File: config.mk
export PLATFORM = asap7
export DESIGN_NAME = packet_disassembler_flat
export DESIGN_NICKNAME = d
export VERILOG_FILES = /design/src/rtl/hdmi_pkg.sv /design/src/rtl/packet_disassembler_if.sv /design/src/rtl/bch_block_checker.sv /design/src/rtl/packet_disassembler.sv /design/src/flat_wrapper.sv
export SDC_FILE = /design/constraint.sdc
export NUM_CORES = 1
export LEC_CHECK = 0
export CAP_MARGIN = 20
export CORE_MARGIN = 1
export CORE_UTILIZATION = 43
export CORNER = TC
export CTS_BUF_LIST = BUFx4_ASAP7_75t_R BUFx8_ASAP7_75t_R
export CTS_CLUSTER_SIZE = 28
export DETAILED_ROUTE_END_ITERATION = 8
export DONT_BUFFER_PORTS = 1
export SLEW_MARGIN = 0
export SYNTH_ARGS = -nofsm -noshare
export SYNTH_HDL_FRONTEND = slang
export SYNTH_SLANG_ARGS = --single-unit
File: constraint.sdc
# times in ps, capacitances in fF
create_clock -name clk_pixel -period 277 [get_ports clk_pixel]
set_input_delay 27.7 -clock clk_pixel [delete_from_list [all_inputs] [get_ports clk_pixel]]
set_output_delay 27.7 -clock clk_pixel [all_outputs]
set_load 2 [all_outputs]
File: src/rtl/hdmi_pkg.sv
// Shared HDMI data-island constants and the BCH ECC step used by TX and RX.
// The LFSR folds one bit per call, LSB of the state is the feedback tap.
package hdmi_pkg;

    localparam logic [7:0] ECC_POLY   = 8'b10000011;
    localparam int         PKT_PIXELS = 32;
    localparam int         HDR_BITS   = 24;
    localparam int         SUB_BITS   = 56;
    localparam int         NUM_SUBS   = 4;

    function automatic logic [7:0] next_ecc(
        input logic [7:0] e,
        input logic       b,
        input logic [7:0] poly
    );
        return (e >> 1) ^ ((e[0] ^ b) ? poly : 8'h00);
    endfunction

endpackage

File: src/rtl/packet_disassembler_if.sv
// Data-island packet bus: decoded pixel stream in, reassembled packet out.
// master = TERC4 decoder side, slave = packet disassembler.
interface packet_disassembler_if;
    import hdmi_pkg::*;

    logic                               data_island_period;
    logic [8:0]                         packet_data;
    logic [HDR_BITS-1:0]                header;
    logic [NUM_SUBS-1:0][SUB_BITS-1:0]  sub;
    logic [4:0]                         ecc_error;
    logic                               packet_valid;
    logic [4:0]                         counter;

    modport master (
        output data_island_period, packet_data,
        input  header, sub, ecc_error, packet_valid, counter
    );

    modport slave (
        input  data_island_period, packet_data,
        output header, sub, ecc_error, packet_valid, counter
    );

endinterface

File: src/rtl/bch_block_checker.sv
// Reassembles one BCH block (header or subpacket) and checks its parity byte.
// Data shifts in LSB-first; parity is collected after the data cycles.
module bch_block_checker
    import hdmi_pkg::*;
#(
    parameter int         BITS_PER_CYCLE = 1,
    parameter int         DATA_BITS      = 24,
    parameter logic [7:0] POLY           = ECC_POLY
) (
    input  logic                      clk_pixel,
    input  logic                      reset,
    input  logic                      en,
    input  logic [4:0]                counter,
    input  logic [BITS_PER_CYCLE-1:0] bits,
    output logic [DATA_BITS-1:0]      data,
    output logic                      mismatch
);

    localparam int DATA_CYCLES = DATA_BITS / BITS_PER_CYCLE;

    logic [DATA_BITS-1:0] data_q, data_d;
    logic [7:0]           ecc_q, ecc_d;
    logic [7:0]           par_q, par_d;
    logic                 in_data;

    assign in_data = int'(counter) < DATA_CYCLES;

    always_comb begin
        data_d = data_q;
        ecc_d  = ecc_q;
        par_d  = par_q;
        if (en) begin
            if (in_data) begin
                data_d = {bits, data_q[DATA_BITS-1:BITS_PER_CYCLE]};
                ecc_d  = (counter == '0) ? 8'h00 : ecc_q;
                for (int i = 0; i < BITS_PER_CYCLE; i++) begin
                    ecc_d = next_ecc(ecc_d, bits[i], POLY);
                end
            end else begin
                par_d = {bits, par_q[7:BITS_PER_CYCLE]};
            end
        end
    end

    always_ff @(posedge clk_pixel) begin
        if (reset) begin
            data_q <= '0;
            ecc_q  <= '0;
            par_q  <= '0;
        end else begin
            data_q <= data_d;
            ecc_q  <= ecc_d;
            par_q  <= par_d;
        end
    end

    // Only meaningful on the last pixel, when par_d holds the whole byte.
    assign data     = data_q;
    assign mismatch = (ecc_q != par_d);

endmodule

File: src/rtl/packet_disassembler.sv
// HDMI RX data-island packet disassembler: rebuilds header and subpackets
// from the TERC4-decoded pixel stream and flags BCH parity mismatches.
module packet_disassembler #(
    parameter logic [7:0] ECC_POLY         = hdmi_pkg::ECC_POLY,
    parameter bit         DROP_BAD_PACKETS = 1'b0
) (
    input  logic                  clk_pixel,
    input  logic                  reset,
    packet_disassembler_if.slave  bus
);
    import hdmi_pkg::*;

    logic [4:0]                        counter_q, counter_d;
    logic [HDR_BITS-1:0]               header_q, header_d;
    logic [NUM_SUBS-1:0][SUB_BITS-1:0] sub_q, sub_d;
    logic [4:0]                        ecc_error_q, ecc_error_d;
    logic                              packet_valid_q, packet_valid_d;

    logic [HDR_BITS-1:0]               hdr_data;
    logic                              hdr_err;
    logic [NUM_SUBS-1:0][SUB_BITS-1:0] sub_data;
    logic [NUM_SUBS-1:0]               sub_err;
    logic                              island;
    logic                              last;
    logic                              bad;

    assign island = bus.data_island_period;
    assign last   = island && (counter_q == 5'(PKT_PIXELS - 1));
    assign bad    = hdr_err || (|sub_err);

    bch_block_checker #(
        .BITS_PER_CYCLE (1),
        .DATA_BITS      (HDR_BITS),
        .POLY           (ECC_POLY)
    ) u_hdr (
        .clk_pixel (clk_pixel),
        .reset     (reset),
        .en        (island),
        .counter   (counter_q),
        .bits      (bus.packet_data[0]),
        .data      (hdr_data),
        .mismatch  (hdr_err)
    );

    for (genvar i = 0; i < NUM_SUBS; i++) begin : g_sub
        bch_block_checker #(
            .BITS_PER_CYCLE (2),
            .DATA_BITS      (SUB_BITS),
            .POLY           (ECC_POLY)
        ) u_sub (
            .clk_pixel (clk_pixel),
            .reset     (reset),
            .en        (island),
            .counter   (counter_q),
            .bits      ({bus.packet_data[5+i], bus.packet_data[1+i]}),
            .data      (sub_data[i]),
            .mismatch  (sub_err[i])
        );
    end

    // Leaving the island throws away any partial packet by restarting at 0.
    always_comb begin
        counter_d      = island ? counter_q + 5'd1 : 5'd0;
        header_d       = header_q;
        sub_d          = sub_q;
        ecc_error_d    = ecc_error_q;
        packet_valid_d = 1'b0;
        if (last) begin
            ecc_error_d    = {hdr_err, sub_err};
            packet_valid_d = !(DROP_BAD_PACKETS && bad);
            if (!(DROP_BAD_PACKETS && bad)) begin
                header_d = hdr_data;
                sub_d    = sub_data;
            end
        end
    end

    always_ff @(posedge clk_pixel) begin
        if (reset) begin
            counter_q      <= '0;
            header_q       <= '0;
            sub_q          <= '0;
            ecc_error_q    <= '0;
            packet_valid_q <= 1'b0;
        end else begin
            counter_q      <= counter_d;
            header_q       <= header_d;
            sub_q          <= sub_d;
            ecc_error_q    <= ecc_error_d;
            packet_valid_q <= packet_valid_d;
        end
    end

    assign bus.counter      = counter_q;
    assign bus.header       = header_q;
    assign bus.sub          = sub_q;
    assign bus.ecc_error    = ecc_error_q;
    assign bus.packet_valid = packet_valid_q;

endmodule

File: src/flat_wrapper.sv
// flat-port wrapper written by rule: the top's interface ports become plain ports
module packet_disassembler_flat import hdmi_pkg::*;
#(
    parameter logic [7:0] ECC_POLY         = hdmi_pkg::ECC_POLY,
    parameter bit         DROP_BAD_PACKETS = 1'b0
)
  (clk_pixel, reset, bus_data_island_period, bus_packet_data, bus_header, bus_sub, bus_ecc_error, bus_packet_valid, bus_counter);
  packet_disassembler_if bus_i ();
  input  logic clk_pixel;
  input  logic reset;
  input wire logic [$bits(bus_i.data_island_period)-1:0] bus_data_island_period;
  input wire logic [$bits(bus_i.packet_data)-1:0] bus_packet_data;
  output wire logic [$bits(bus_i.header)-1:0] bus_header;
  output wire logic [$bits(bus_i.sub)-1:0] bus_sub;
  output wire logic [$bits(bus_i.ecc_error)-1:0] bus_ecc_error;
  output wire logic [$bits(bus_i.packet_valid)-1:0] bus_packet_valid;
  output wire logic [$bits(bus_i.counter)-1:0] bus_counter;
  assign bus_i.data_island_period = bus_data_island_period;
  assign bus_i.packet_data = bus_packet_data;
  assign bus_header = bus_i.header;
  assign bus_sub = bus_i.sub;
  assign bus_ecc_error = bus_i.ecc_error;
  assign bus_packet_valid = bus_i.packet_valid;
  assign bus_counter = bus_i.counter;
  packet_disassembler #(.ECC_POLY(ECC_POLY), .DROP_BAD_PACKETS(DROP_BAD_PACKETS)) u_core (.clk_pixel(clk_pixel), .reset(reset), .bus(bus_i));
endmodule
File: asap7_excerpts/config.mk
# Some lines of asap7/config.mk
# A value set with ?= is a default, which the design's own settings replace.
export DONT_USE_CELLS          = *x1p*_ASAP7* *xp*_ASAP7*
export DONT_USE_CELLS          += SDF* ICG*
export IO_PLACER_H             ?= M4
export IO_PLACER_V             ?= M5
export MIN_ROUTING_LAYER       ?= M2
export MIN_CLK_ROUTING_LAYER   ?= M4
export MAX_ROUTING_LAYER       ?= M7
File: asap7_excerpts/tech.lef
# Some lines of asap7/lef/asap7_tech_1x_201209.lef
LAYER M2
  TYPE ROUTING ;
  DIRECTION HORIZONTAL ;
  WIDTH 0.018 ;
  PITCH 0.045 0.036 ;
END M2
LAYER M3
  TYPE ROUTING ;
  DIRECTION VERTICAL ;
  PITCH 0.036 ;
  WIDTH 0.018 ;
END M3
LAYER M4
  TYPE ROUTING ;
  DIRECTION HORIZONTAL ;
  PITCH 0.048 ;
  WIDTH 0.024 ;
END M4
LAYER M5
  TYPE ROUTING ;
  DIRECTION VERTICAL ;
  PITCH 0.048 ;
  WIDTH 0.024 ;
END M5
LAYER M6
  TYPE ROUTING ;
  DIRECTION HORIZONTAL ;
  PITCH 0.064 ;
  WIDTH 0.032 ;
END M6
LAYER M7
  TYPE ROUTING ;
  DIRECTION VERTICAL ;
  PITCH 0.064 ;
  WIDTH 0.032 ;
  TYPE ROUTING ;
  DIRECTION VERTICAL ;
END M7
# Some lines of asap7/lef/asap7sc7p5t_28_R_1x_220121a.lef
SITE asap7sc7p5t
  CLASS CORE ;
  SIZE 0.054 BY 0.270 ;
END asap7sc7p5t
File: asap7_excerpts/setRC.tcl
# Some lines of asap7/setRC.tcl
# kohm/um and fF/um, for estimates until the routed wires are extracted.
set_layer_rc -layer M2 -resistance 4.62311E-02 -capacitance 1.84542E-01
set_layer_rc -layer M3 -resistance 3.63251E-02 -capacitance 1.53955E-01
set_layer_rc -layer M4 -resistance 2.03083E-02 -capacitance 1.89434E-01
set_layer_rc -layer M5 -resistance 1.93005E-02 -capacitance 1.71593E-01
set_layer_rc -layer M6 -resistance 1.18619E-02 -capacitance 1.76146E-01
set_layer_rc -layer M7 -resistance 1.25311E-02 -capacitance 1.47030E-01
set_wire_rc -signal -resistance 3.23151E-02 -capacitance 1.73323E-01
set_wire_rc -clock -resistance 5.13971E-02 -capacitance 1.44549E-01
File: asap7_excerpts/cells.lib
/* Parts of the Liberty data used for synthesis and timing (excerpt, values as in the source).
   Cells: for some kinds of gate, the type with the most total area after synthesis of run 1. Some
   cells of the worst setup path after synthesis of run 1 are included. Delay tables are given for
   some arcs of that path, cut to the rows and columns near its slews and loads. Of an arc's
   conditions, only those that set its delay on the path are kept. Further tables are examples, with
   their first few index points only. Units and nominal conditions, the same in each file, are given
   once. Other cells, attributes and tables are omitted. */
/* asap7/lib/NLDM/asap7sc7p5t_INVBUF_RVT_TT_nldm_220122.lib.gz */
library (asap7sc7p5t_INVBUF_RVT_TT_nldm_211120) {
  delay_model : table_lookup;
  capacitive_load_unit (1,ff);
  leakage_power_unit : "1pW";
  time_unit : "1ps";
  voltage_unit : "1V";
  input_threshold_pct_fall : 50;
  input_threshold_pct_rise : 50;
  nom_temperature : 25;
  nom_voltage : 0.7;
  output_threshold_pct_fall : 50;
  output_threshold_pct_rise : 50;
  slew_lower_threshold_pct_fall : 10;
  slew_lower_threshold_pct_rise : 10;
  slew_upper_threshold_pct_fall : 90;
  slew_upper_threshold_pct_rise : 90;
  operating_conditions (PVT_0P7V_25C) {
    process : 1;
    temperature : 25;
    voltage : 0.7;
  }
  lu_table_template (delay_template_7x7_x1) {
    variable_1 : input_net_transition;
    variable_2 : total_output_net_capacitance;
  }
  cell (BUFx2_ASAP7_75t_R) {
    area : 0.0729;
    leakage_power () {
      value : 136.426;
    }
    pin (Y) {
      direction : output;
      function : "A";
      max_capacitance : 92.16;
    }
    pin (A) {
      direction : input;
      capacitance : 0.534279;
      rise_capacitance : 0.534279;
      fall_capacitance : 0.53423;
    }
  }
  cell (BUFx3_ASAP7_75t_R) {
    area : 0.08748;
    pin (Y) {
      direction : output;
      function : "A";
      max_capacitance : 92.16;
      timing () {
        related_pin : "A";
        timing_sense : positive_unate;
        timing_type : combinational;
        cell_fall (delay_template_7x7_x1) {
          index_1 ("5, 10, 20, 40");
          index_2 ("5.76, 11.52");
          values ( \
            "22.6254, 29.2754", \
            "24.3236, 30.9962", \
            "27.9728, 34.4761", \
            "34.4179, 41.1153" \
          );
        }
      }
    }
    pin (A) {
      direction : input;
      capacitance : 0.62959;
      rise_capacitance : 0.62959;
      fall_capacitance : 0.629566;
    }
  }
  cell (INVx1_ASAP7_75t_R) {
    area : 0.04374;
    leakage_power () {
      value : 51.1588;
    }
    pin (Y) {
      direction : output;
      function : "!A";
      max_capacitance : 46.08;
    }
    pin (A) {
      direction : input;
      capacitance : 0.619928;
      rise_capacitance : 0.619928;
      fall_capacitance : 0.619647;
    }
  }
}
/* asap7/lib/NLDM/asap7sc7p5t_OA_RVT_TT_nldm_211120.lib.gz */
library (asap7sc7p5t_OA_RVT_TT_nldm_211120) {
  lu_table_template (delay_template_7x7_x1) {
    variable_1 : input_net_transition;
    variable_2 : total_output_net_capacitance;
  }
  cell (OA211x2_ASAP7_75t_R) {
    area : 0.11664;
    leakage_power () {
      value : 158.446;
    }
    pin (Y) {
      direction : output;
      function : "(A1 * B * C) + (A2 * B * C)";
      max_capacitance : 92.16;
    }
    pin (A1) {
      direction : input;
      capacitance : 0.488092;
      rise_capacitance : 0.483123;
      fall_capacitance : 0.488092;
    }
    pin (A2) {
      direction : input;
      capacitance : 0.516908;
      rise_capacitance : 0.516651;
      fall_capacitance : 0.516908;
    }
    pin (B) {
      direction : input;
      capacitance : 0.393812;
      rise_capacitance : 0.393812;
      fall_capacitance : 0.387549;
    }
    pin (C) {
      direction : input;
      capacitance : 0.404454;
      rise_capacitance : 0.404454;
      fall_capacitance : 0.395856;
    }
  }
  cell (OAI22x1_ASAP7_75t_R) {
    area : 0.1458;
    pin (Y) {
      direction : output;
      function : "(!A1 * !A2) + (!B1 * !B2)";
      max_capacitance : 46.08;
      timing () {
        related_pin : "B1";
        timing_sense : negative_unate;
        timing_type : combinational;
        when : "(A1 * A2 * !B2)";
        cell_rise (delay_template_7x7_x1) {
          index_1 ("20, 40");
          index_2 ("0.72, 1.44");
          values ( \
            "16.0716, 18.9829", \
            "20.0724, 23.5159" \
          );
        }
      }
    }
    pin (A1) {
      direction : input;
      capacitance : 1.07027;
      rise_capacitance : 1.05422;
      fall_capacitance : 1.07027;
    }
    pin (A2) {
      direction : input;
      capacitance : 1.2082;
      rise_capacitance : 1.2082;
      fall_capacitance : 1.20629;
    }
    pin (B1) {
      direction : input;
      capacitance : 0.978748;
      rise_capacitance : 0.977069;
      fall_capacitance : 0.978748;
    }
    pin (B2) {
      direction : input;
      capacitance : 1.12179;
      rise_capacitance : 1.12179;
      fall_capacitance : 1.1063;
    }
  }
}
/* asap7/lib/NLDM/asap7sc7p5t_SEQ_RVT_TT_nldm_220123.lib */
library (asap7sc7p5t_SEQ_RVT_TT_nldm_220123) {
  power_lut_template (passive_power_template_7x1) {
    variable_1 : input_transition_time;
  }
  cell (DFFHQNx1_ASAP7_75t_R) {
    area : 0.2916;
    leakage_power () {
      value : 229.737;
    }
    pin (QN) {
      direction : output;
      function : "IQN";
      max_capacitance : 46.08;
    }
    pin (CLK) {
      direction : input;
      capacitance : 0.474736;
      rise_capacitance : 0.474467;
      fall_capacitance : 0.474736;
      internal_power () {
        when : "(!D * !QN)";
        fall_power (passive_power_template_7x1) {
          index_1 ("5, 10, 20");
          values ( \
            "0.573837, 0.570405, 0.564506" \
          );
        }
      }
    }
    pin (D) {
      direction : input;
      capacitance : 0.558822;
      rise_capacitance : 0.558822;
      fall_capacitance : 0.555706;
    }
    ff (IQN,IQNN) {
      clocked_on : "CLK";
      next_state : "!D";
    }
  }
}
/* asap7/lib/NLDM/asap7sc7p5t_SIMPLE_RVT_TT_nldm_211120.lib.gz */
library (asap7sc7p5t_SIMPLE_RVT_TT_nldm_211120) {
  lu_table_template (delay_template_7x7_x1) {
    variable_1 : input_net_transition;
    variable_2 : total_output_net_capacitance;
  }
  cell (AND2x2_ASAP7_75t_R) {
    area : 0.08748;
    pin (Y) {
      direction : output;
      function : "(A * B)";
      max_capacitance : 92.16;
      timing () {
        related_pin : "B";
        timing_sense : positive_unate;
        timing_type : combinational;
        cell_rise (delay_template_7x7_x1) {
          index_1 ("20, 40");
          index_2 ("1.44, 2.88");
          values ( \
            "24.0901, 27.6689", \
            "29.1856, 32.8519" \
          );
        }
      }
    }
    pin (A) {
      direction : input;
      capacitance : 0.483326;
      rise_capacitance : 0.483326;
      fall_capacitance : 0.470103;
    }
    pin (B) {
      direction : input;
      capacitance : 0.526322;
      rise_capacitance : 0.526025;
      fall_capacitance : 0.526322;
    }
  }
  cell (NAND2x1_ASAP7_75t_R) {
    area : 0.08748;
    leakage_power () {
      value : 91.2355;
    }
    pin (Y) {
      direction : output;
      function : "(!A) + (!B)";
      max_capacitance : 46.08;
    }
    pin (A) {
      direction : input;
      capacitance : 0.990183;
      rise_capacitance : 0.990183;
      fall_capacitance : 0.953971;
    }
    pin (B) {
      direction : input;
      capacitance : 0.990331;
      rise_capacitance : 0.988843;
      fall_capacitance : 0.990331;
    }
  }
  cell (NOR3x2_ASAP7_75t_R) {
    area : 0.2916;
    pin (Y) {
      direction : output;
      function : "(!A * !B * !C)";
      max_capacitance : 92.16;
      timing () {
        related_pin : "A";
        timing_sense : negative_unate;
        timing_type : combinational;
        cell_fall (delay_template_7x7_x1) {
          index_1 ("40, 80, 160");
          index_2 ("5.76, 11.52, 23.04");
          values ( \
            "27.9257, 37.9333, 56.8102", \
            "36.9405, 50.3461, 71.2372", \
            "50.0055, 68.4342, 95.9335" \
          );
        }
      }
    }
    pin (A) {
      direction : input;
      capacitance : 2.66285;
      rise_capacitance : 2.66285;
      fall_capacitance : 2.65501;
    }
    pin (B) {
      direction : input;
      capacitance : 2.60414;
      rise_capacitance : 2.50222;
      fall_capacitance : 2.60414;
    }
    pin (C) {
      direction : input;
      capacitance : 2.40228;
      rise_capacitance : 2.28919;
      fall_capacitance : 2.40228;
    }
  }
  cell (OR3x1_ASAP7_75t_R) {
    area : 0.08748;
    pin (Y) {
      direction : output;
      function : "(A) + (B) + (C)";
      max_capacitance : 46.08;
      timing () {
        related_pin : "B";
        timing_sense : positive_unate;
        timing_type : combinational;
        cell_fall (delay_template_7x7_x1) {
          index_1 ("20, 40");
          index_2 ("0.72, 1.44, 2.88");
          values ( \
            "30.9661, 34.5532, 40.4876", \
            "35.4464, 39.0772, 45.0603" \
          );
        }
      }
    }
    pin (A) {
      direction : input;
      capacitance : 0.591509;
      rise_capacitance : 0.591509;
      fall_capacitance : 0.589412;
    }
    pin (B) {
      direction : input;
      capacitance : 0.553062;
      rise_capacitance : 0.541743;
      fall_capacitance : 0.553062;
    }
    pin (C) {
      direction : input;
      capacitance : 0.553348;
      rise_capacitance : 0.540973;
      fall_capacitance : 0.553348;
    }
  }
}
# --- The excerpt's cells in the synthesized netlist of run 1 ---
synth_cell_usage:
  columns: ["lib_cell", "n", "area_um2"]
  rows:
  - ["DFFHQNx1", 587, 171.169]
  - ["OA211x2", 515, 60.070]
  - ["NAND2x1", 510, 44.615]
  - ["INVx1", 406, 17.758]
  - ["BUFx2", 167, 12.174]
  - ["AND2x2", 36, 3.149]
  - ["OAI22x1", 18, 2.624]
  - ["BUFx3", 25, 2.187]
  - ["OR3x1", 17, 1.487]
  - ["NOR3x2", 1, 0.292]
  - ["other types (24)", 262, 29.874]
  - ["all cells", 2544, 345.400]

# --- Worst setup path after synthesis of run 1, arc by arc ---
# Ideal clock, no wire load.
synth_launch:
  path_kind: "register to register"
  launch_clk_at_ps: 0.0
synth_path_arcs:
  columns: ["lib_cell", "arc", "edges", "input_transition_ps", "output_load_fF", "arc_delay_ps"]
  rows:
  - ["DFFHQNx1", "CLK->QN", "rise->rise", 0.0, 5.83, 71.6]
  - ["NOR3x2", "A->Y", "rise->fall", 61.3, 5.93, 33.1]
  - ["BUFx2", "A->Y", "fall->fall", 35.3, 5.87, 37.3]
  - ["OR3x1", "B->Y", "fall->fall", 24.5, 0.63, 31.5]
  - ["BUFx3", "A->Y", "fall->fall", 11.5, 6.50, 25.7]
  - ["BUFx3", "A->Y", "fall->fall", 19.1, 9.79, 32.2]
  - ["OAI22x1", "B1->Y", "fall->rise", 26.3, 0.53, 16.5]
  - ["AND2x2", "B->Y", "rise->rise", 25.7, 0.56, 23.3]
synth_capture:
  t_arrival_ps: 271.3
  t_required_ps: 259.7
  slack_ps: -11.5

==> results.md, run 1 <==
* Outcome: finished with violations
* Failing checks: hold timing, setup timing
* Synthesis-to-finish area growth at 10.9%
* Area contributors post-synth: DFFHQNx1 (50%), OA211x2 (17%), NAND2x1 (13%), INVx1 (5.1%), BUFx2 (3.5%)
* Post-Syn Instances at around 2500
* Via-to-Cell Ratio at roughly 7.4
* Part of the power in the clock network at about two fifths
* Combinational Power Share at 7.0%
* Hold Fails Final Rpt at 30
* Max-slew violations at 0
* Hold-fix buffers, CTS at 50
* Commonest non-fill, non-tap cell in the layout: DFFHQNx1
* Die X at 30.3 um
* Worst-path fanout max at 6
* Initial DRC Count at a little under 700
* CTS Buffer Depth at 3
* Ant diodes at 0
* Grt ovf at 0
* CTS tree: done
* First-pass GRT wire length at about 10000 um
* Slowest-stage cell, CP: DFFHQNx2
* Sw Pwr at about 1.1 mW
* Critical path endpoint category: flop
* Syn Std Cell Area at roughly 350 sq um
* Crit path DAT at approximately 380 ps
* Highest-count cells in the layout ignoring fill and taps: DFFHQNx1 (585), OA211x2 (515), NAND2x1 (499)
* Row cnt at around 100
* Post-Syn Nets at approximately 2600
* Worst-Margin Slew at between 200 and 250 ps
* Crit Path Class: reg -> reg
* Fin cells at roughly 3000
* Mean post-synth cell area at 0.136 sq um
* Port bufs at 0
* Synth Flop Type: DFFHQNx1
* Final Wtd Congestion at approximately 0.56
* HP Class: in -> reg
* Yosys synthesis warning count at 1
* Number of global-route vias before repair at 19859
* Ports at 271
* Sw frac at about 22%
* Worst-Skew Late Latency at ~90 ps
* Startpoint types: flop
* Detail Placement HPWL at 4360 um
* NumNets Final at between 2000 and 3000
* # DRC at 0
* Detail Route Antenna Nets at 0
* Final min period at between 200 and 300 ps
* Die H at between 30 and 40 um
* Final Power at slightly above 5 mW
* Max-cap violations at 0
* Layout Cell Area excl Fill at about 380 sq um
* Critical path's largest stage delay at just under 80 ps
* Seq pwr share at 52.2%
* Wirelength, routed at roughly 6900 um
* Fraction of registers with async set/reset at 0%
* CTS Buf Count at 72
* Max transition margin at 29.5%
* CP cell instances: OR3x2 > BUFx6f > OA21x2 > OA21x2 > AO221x1 > OR5x1 > OA21x2
* Worst IR Drop VDD at roughly 4.1 mV
* RSZ-0062 raised after global routing: true
* Initial Util at 43.5%
* Placed cell area at ~350 sq um
* Pre-Repair DR Iteration Count at 4
* Setup ws final at -20.3 ps
* Hold Slack at -59.6 ps
* Post-synth cell types at 34
* Seq cells post-synth at 587
* Power density cells at approximately 13000 nW/um^2
* Clk_skew at about 5.9 ps
* Vias at 21696
* Root buffer cell: BUFx8
* Required @ worst endpoint at ~360 ps
* CTS HTree Levels at 3
* Clock transition at path regs at around 14 ps
* Clock Sinks at approximately 600
* Total GRT Usage at about 8.6%
* Cell mode on critical path: OA21x2
* Place WS at -28.0 ps
* Achievable clock frequency at about 3.4 GHz
* Post-synthesis sequential area ratio at between 40% and 50%
* Core Region at roughly 800 sq um
* Post-synth top area cell: DFFHQNx1
* Die ar. at 921 sq um
* Wire per inst at approximately 2.3 um
* Setup TNS at -3390 ps
* Internal at between 3 and 4 mW
* Leak at roughly 380 nW
* Largest net degree at the start of global routing at 150
* Final period util at 107%
* Placed Instances at 2743
* Synth top area share at around 50%
* # fillers at around 3800
* # setup viols final at roughly 430
* Ratio of cells with drive above 1 in the final layout at 37.3%
metal layers:
layer | vias to the layer above | wire length (um) | global-route usage [%] | share of wire [%]
M7 | - | 0 | 0 | 0
M3 | 1051 | 3180 | 16.6 | 46
M4 | 252 | 608 | 2.94 | 8.8
M6 | 0 | 0 | 0 | 0
M1 | 8504 | - | - | -
M5 | 0 | 236 | 2.17 | 3.4
M2 | 11889 | 2880 | 20.4 | 42
repair_timing:
item                                   CTS  global route
setup endpoints to repair              432           494
pin swaps                                7            24
setup buffers                           10             6
cloned                                   1            11
resized for setup                       25            52
endpoints found under the hold margin   74            34
worst paths after layout:
path,from,depth (start not counted),endpoint,slack (ps)
hold / removal,reset,1,u_core.g_sub[2].u_sub.par_q[4],-60
setup / recovery,u_core.bus.counter[3],7,u_core.bus.ecc_error[1],-20
setup reg to reg,u_core.bus.counter[3],7,u_core.bus.ecc_error[1],-20
hold reg to reg,u_core.bus.ecc_error[4],1,u_core.bus.ecc_error[4],62
critical path, delay by kind of cell (launching register included):
| family | cells | cell delay, ps |
|---|---|---|
| AO/OA/AOI/OAI | 4 | 103 |
| buffers and inverters | 1 | 20 |
| flip-flops | 1 | 78 |
| AND/OR/NAND/NOR | 2 | 88 |
power groups by stage:
stage | sequential [mW] | combinational (mW) | clock (mW)
CTS | 2.67 | 0.348 | 2.12
global placement | 2.74 | 0.324 | 0
detailed placement | 2.74 | 0.327 | 0
global route | 2.67 | 0.380 | 2.20
floorplan | 2.74 | 0.294 | 0
finish | 2.67 | 0.360 | 2.09
state kept, by name, summed over array words and instances, names as in the netlist, 5 cells and up:
signal,cells
u_core.bus.header,24
u_core.u_hdr.par_q,8
u_core.bus.sub,224
u_core.g_sub.u_sub.par_q,32
u_core.g_sub.u_sub.data,224
u_core.bus.ecc_error,5
u_core.g_sub.u_sub.ecc_q,32
u_core.u_hdr.ecc_q,8
u_core.bus.counter,5
u_core.u_hdr.data,24
Yosys cell counts (18+ instances only):
cell type,n
OAI22x1,18
BUFx2,167
NOR2x1,40
NAND2x1,510
OA211x2,515
AOI21x1,21
AND3x1,41
AND2x2,36
DFFHQNx1,587
BUFx3,25
XNOR2x2,50
INVx1,406
AO21x1,39
cells by family (layout without fill, tap and decap cells):
logic type      count (synthesis)  after routing  share of synthesized area, %
xor+xnor                       58             58                          2.69
flops                         587            587                          49.6
buf+inv                       608            744                          9.70
simple gates                  669            669                          17.2
compound gates                622            622                          20.9
metrics by stage:
| step | util [%] | hold WS [ps] |
|---|---|---|
| finish | 48.2 | -59.6 |
| global route | 48.2 | -65.4 |
| CTS | 47.7 | -62.0 |
| detailed placement | 44.6 | 37.8 |
| global placement | 44.6 | 37.1 |
| floorplan | - | 45.9 |
cell type report:
cell class	count	area, sq um	share of cell area (%)
sequential	587	171	44.7
multi-input combinational	1349	142	37.0
inverter	406	17.8	4.65
tap	261	7.61	1.99
clock buffer	113	17.7	4.61
clock inverter	7	0.452	0.118
timing repair buffer	218	26.7	6.96
(Power assumes the default switching activity.)
==> run 2, diff against run 1 <==
--- a/config.mk
+++ b/config.mk
@@ -7,7 +7,7 @@
 export LEC_CHECK = 0
 export CAP_MARGIN = 20
 export CORE_MARGIN = 1
-export CORE_UTILIZATION = 43
+export CORE_UTILIZATION = 40
 export CORNER = TC
 export CTS_BUF_LIST = BUFx4_ASAP7_75t_R BUFx8_ASAP7_75t_R
 export CTS_CLUSTER_SIZE = 28
==> constraint.sdc (replaced) <==
# times in ps, capacitances in fF
create_clock -name clk_pixel -period 370 [get_ports clk_pixel]
set_input_delay 37 -clock clk_pixel [delete_from_list [all_inputs] [get_ports clk_pixel]]
set_output_delay 37 -clock clk_pixel [all_outputs]
set_load 2 [all_outputs]
==> run 2 against run 1 <==
Net effect:
- the run now ends clean
- first-iteration DRC count decreased by 1.9%
- critical path depth shrank 1
- maximum frequency fell by 15%
- critical path type unchanged
- sequential power is 25% lower
- largest power group unchanged
- count of clock-buffer cells in the layout up 3
- clock power shrank 22%
- register-to-register slack better by 42 ps
- clock skew up 1.1 ps
==> results.md, run 2 (same netlist as run 1, synthesis figures left out) <==
* Power density cells at about 11000 nW/um^2
* CTS tree: done
* Final Power at 3.87 mW
* Wirelength, routed at about 6700 um
* CTS HTree Levels at 3
* Initial DRC Count at 677
* Max-cap violations at 0
* First-pass GRT wire length at roughly 10000 um
* Commonest non-fill, non-tap cell in the layout: DFFHQNx1
* CTS Buffer Depth at 3
* WL M2 at between 2000 and 3000 um
* Worst-path fanout max at 71
* Die ar. at 985 sq um
* Port bufs at 0
* Worst-Margin Slew at around 210 ps
* Detail Route Antenna Nets at 0
* Wire per inst at between 2 and 2.5 um
* Crit path DAT at 423 ps
* Crit Path Class: reg -> reg
* Worst IR Drop VDD at roughly 3 mV
* Clock transition at path regs at around 15 ps
* Largest net degree at the start of global routing at 94
* Worst-Skew Late Latency at slightly above 90 ps
* Number of global-route vias before repair at 19235
* Final Wtd Congestion at between 0.5 and 0.6
* Pre-Repair DR Iteration Count at 4
* Total GRT Usage at just under 8%
* Hold Fails Final Rpt at 0
* M3 WL at 3080 um
* Root buffer cell: BUFx8
* Die H at ~31 um
* Via-to-Cell Ratio at between 7 and 8
* Achievable clock frequency at 2.87 GHz
* Highest-count cells in the layout ignoring fill and taps: DFFHQNx1 (587), OA211x2 (515), NAND2x1 (510)
* # DRC at 0
* Grt ovf at 0
* Post-layout util at a little over two fifths
* Startpoint types: flop
* Synthesis-to-finish area growth at 6.11%
* R2R cell count at 6
* Setup TNS at 0 ps
* Die X at between 30 and 40 um
* Max-slew violations at 0
* Leak at approximately 340 nW
* Ports at roughly 270
* Outcome: completed
* Ratio of cells with drive above 1 in the final layout at ~34%
* Max transition margin at around a third
* Placed cell area at between 300 and 400 sq um
* Initial Util at between 40% and 50%
* Detail Placement HPWL at roughly 4200 um
* CTS-repair resized insts at 0
* HP Class: in -> reg
* Clock Sinks at 587
* Layout Cell Area excl Fill at ~370 sq um
* Final min period at about 350 ps
* Vias at approximately 21000
* Min-Delay Path Depth at 3
* Ant diodes at 0
* Critical path endpoint category: flop
* Core Region at ~860 sq um
* Final period util at between 90% and 100%
* NumNets Final at 2519
* # setup viols final at 0
* CTS Buf Count at 73
* Clk_skew at 6.99 ps
* Routed wire length on M4 at roughly 600 um
* Required @ worst endpoint at about 450 ps
* Row cnt at between 100 and 150
* Placed Instances at 2669
* RSZ-0062 raised after global routing: false
* Fin cells at between 2000 and 3000
==> run 2: changes by cell type in the layout (fill, tap and decap cells not counted), sizes merged <==
cell and delta:
INV +2, BUF -125
==> run 2: cell type report <==
class | count | area [sq um]
fillers | 4080 | 489
flip-flops and latches | 587 | 171
multi-input cells | 1349 | 141
clock buffers | 116 | 18.7
inverters | 406 | 17.8
repair buffers | 90 | 9.67
well taps | 271 | 7.90
clock inverters | 9 | 0.554
==> run 2: final timing paths <==
check                                      start                        endpoint  slack, ps
setup / recovery           u_core.bus.counter[3]              u_core.bus.sub[11]         22
hold / removal                bus_packet_data[2]  u_core.g_sub[1].u_sub.data[54]          7
setup reg to reg           u_core.bus.counter[3]              u_core.bus.sub[11]         22
hold reg to reg   u_core.g_sub[1].u_sub.par_q[4]  u_core.g_sub[1].u_sub.par_q[2]         63
==> run 2: worst max-delay path, stage by stage (launching register included) <==
cell and delay [ps]:
DFFHQNx1 82, OR3x2 55, OR3x1 39, BUFx3 29, BUFx6f 41, NAND2x1 27, OA211x2 31
==> run 2: metrics by stage <==
stage	hold WS [ps]	setup slack [ps]
final	7.24	21.8
after global routing	1.43	0.354
after CTS	0.914	30.2
after detailed placement	50.4	28.0
after global placement	50.2	32.9
after floorplan	55.2	81.5
==> run 2: where the power goes <==
group / switching [mW] / total, mW / internal (mW) / leakage [nW]
registers: 0.0491 / 2.00 / 1.95 / 130
logic: 0.128 / 0.245 / 0.117 / 183
clock network: 0.668 / 1.63 / 0.965 / 25.6
total: 0.845 / 3.87 / 3.03 / 339
==> run 2: layer usage <==
layer / global-route usage (%) / share of wire (%)
M5: 2.00 / 3.4
M7: 0 / 0
M3: 15.2 / 46
M6: 0 / 0
M2: 18.6 / 41
M4: 3.00 / 9.0
==> run 2: repair_timing <==
item	4_1_cts	5_1_grt
setup endpoints to repair	0	35
hold buffers	33	0
setup buffers	0	1
hold endpoints to repair	70	0
==> run 3, diff against run 2 <==
--- a/config.mk
+++ b/config.mk
@@ -6,7 +6,7 @@
 export NUM_CORES = 1
 export LEC_CHECK = 0
 export CAP_MARGIN = 20
-export CORE_MARGIN = 1
+export CORE_MARGIN = 0.75
 export CORE_UTILIZATION = 40
 export CORNER = TC
 export CTS_BUF_LIST = BUFx4_ASAP7_75t_R BUFx8_ASAP7_75t_R
==> run 3 against run 2 <==
Net effect:
- critical path depth decreased by 1
- sequential share of layout area increased by 0.13 points
- global-route usage increased by 0.16 points
- cell area decreased by 0.27%
- power decreased by 1.1%
- die area decreased by 3.2%
- setup slack got worse by 9.2 ps
- clock power decreased by 2%
- via count decreased by 0.65%
- core utilization decreased by 0.19 points
- critical endpoint is now u_core.g_sub[2].u_sub.data[34]
- largest cell class unchanged
- largest power group unchanged
==> results.md, run 3 (same netlist as run 1, synthesis figures left out) <==
* Post-layout util at 42.7%
* Row cnt at 108
* R2R setup slack at approximately 13 ps
* Clk_skew at between 5 and 6 ps
* Worst r2r dst: u_core.g_sub[2].u_sub.data[34]
* Synthesis-to-finish area growth at 5.83%
* Worst-path fanout max at 108
* Initial DRC Count at roughly 730
* Clock Sinks at 587
* Leak at 337 nW
* # DRC at 0
* Required @ worst endpoint at around 440 ps
* Outcome: completed
* Achievable clock frequency at 2.80 GHz
* Ant diodes at 0
* Number of global-route vias before repair at approximately 20000
* Reg-to-reg startpoint: u_core.bus.counter[2]
* Wirelength, routed at roughly 6500 um
* Wire per inst at 2.32 um
* R2R cell count at 5
* First-pass GRT wire length at between 10000 and 15000 um
* Routed wire length on M4 at 535 um
* Setup TNS at 0 ps
* Grt ovf at 0
* Max-slew violations at 0
* Worst IR Drop VDD at roughly 2.6 mV
* Die X at 30.9 um
* Hold path start: bus_packet_data[3]
* Die H at 30.9 um
* Power density cells at 10500 nW/um^2
* Ratio of cells with drive above 1 in the final layout at 33.4%
* CTS HTree Levels at 3
* CTS Buffer Depth at 3
* Ports at 271
* Via-to-Cell Ratio at between 7 and 8
* NumNets Final at roughly 2500
* Port bufs at 0
* Root buffer cell: BUFx8
* Placed Instances at between 2000 and 3000
* Commonest non-fill, non-tap cell in the layout: DFFHQNx1
* CTS Buf Count at 74
* Crit Path Class: reg -> reg
* Pre-Repair DR Iteration Count at 6
* Max-cap violations at 0
* Crit path DAT at 432 ps
* Max transition margin at between 30% and 40%
* M3 WL at 3120 um
* Startpoint types: flop
* HP Class: in -> reg
* Final period util at around 97%
* Detail Route Antenna Nets at 0
* Hold Fails Final Rpt at 0
* Final Wtd Congestion at approximately 0.53
* Highest-count cells in the layout ignoring fill and taps: DFFHQNx1 (586), OA211x2 (515), NAND2x1 (510)
* Fin cells at about 2800
* Critical path endpoint category: flop
* Hold Slack at between 8 and 9 ps
* # setup viols final at 0
* WL M2 at around 2700 um
* Min-Delay Path Depth at 4
* Largest net degree at the start of global routing at approximately 130
* Hold path endpoint: u_core.g_sub[2].u_sub.ecc_q[1]
* Core Region at between 800 and 900 sq um
* Detail Placement HPWL at 4030 um
* Clock transition at path regs at ~15 ps
* Initial Util at 40.3%
* Worst-Skew Late Latency at approximately 90 ps
* Vias at 20929
* CTS tree: done
* RSZ-0062 raised after global routing: false
* Die ar. at about 950 sq um
* Worst-Margin Slew at ~220 ps
* Post-CTS Setup Bufs at 0
* Final min period at 357 ps
* Total GRT Usage at a little over 8%
run 3: changes by cell type in the layout (fill, tap and decap cells not counted), sizes merged:
cell / change
CKINVDC: +1
INV: +1
BUF: -9
run 3: routing by layer:
metal,GRT usage [%],part of all wire (%),up-vias
M6,0,0,0
M1,-,-,8241
M5,1.93,3.4,0
M2,18.8,41,11409
M3,16.0,48,1029
M7,0,0,-
M4,2.75,8.2,250
run 3: worst max-delay path by stage:
stage	from	to	slack, ps	depth (start not counted)
2_1_floorplan	u_core.bus.counter[4]	u_core.g_sub[1].u_sub.ecc_q[4]	81	7
3_3_place_gp	u_core.bus.counter[3]	u_core.g_sub[3].u_sub.ecc_q[1]	39	5
3_5_place_dp	u_core.bus.counter[3]	u_core.g_sub[3].u_sub.ecc_q[1]	36	5
4_1_cts	u_core.bus.counter[3]	u_core.u_hdr.ecc_q[0]	30	9
5_1_grt	u_core.bus.counter[4]	u_core.g_sub[3].u_sub.ecc_q[1]	2	5
6_report	u_core.bus.counter[2]	u_core.g_sub[2].u_sub.data[34]	13	5
run 3: through the flow:
stage / setup slack [ps] / instance area [sq um] / power [mW]
4_1_cts: 30.0 / 365 / 3.86
3_5_place_dp: 36.3 / 344 / 2.28
3_3_place_gp: 38.8 / 344 / 2.28
6_report: 12.6 / 366 / 3.83
2_1_floorplan: 81.5 / 345 / 2.27
5_1_grt: 2.02 / 366 / 3.94
run 3: final cells by class:
| cell class | instances | area (sq um) |
|---|---|---|
| fillers | 4028 | 491 |
| repair buffers | 83 | 9.19 |
| inverters | 406 | 17.8 |
| multi-input cells | 1349 | 141 |
| clock inverters | 11 | 1.05 |
| flip-flops and latches | 587 | 171 |
| clock buffers | 114 | 17.7 |
| well taps | 271 | 7.90 |
run 3: timing repair:
item / CTS / global route
endpoints found under the setup margin: 0 / 1
hold endpoints to repair: 73 / 1
hold buffers: 35 / 1
resized for setup: 0 / 1
run 3: worst max-delay path, cell delays in order, from the launching register on:
cell      delay (ps)
DFFHQNx1          78
OR3x2             56
AND2x2            35
BUFx24            33
NAND2x1           38
OA211x2           33
run 3: power by group:
group	total (mW)	internal (mW)	switching (mW)
combinational	0.246	0.118	0.128
sequential	2.00	1.95	0.0488
clock	1.59	0.914	0.675
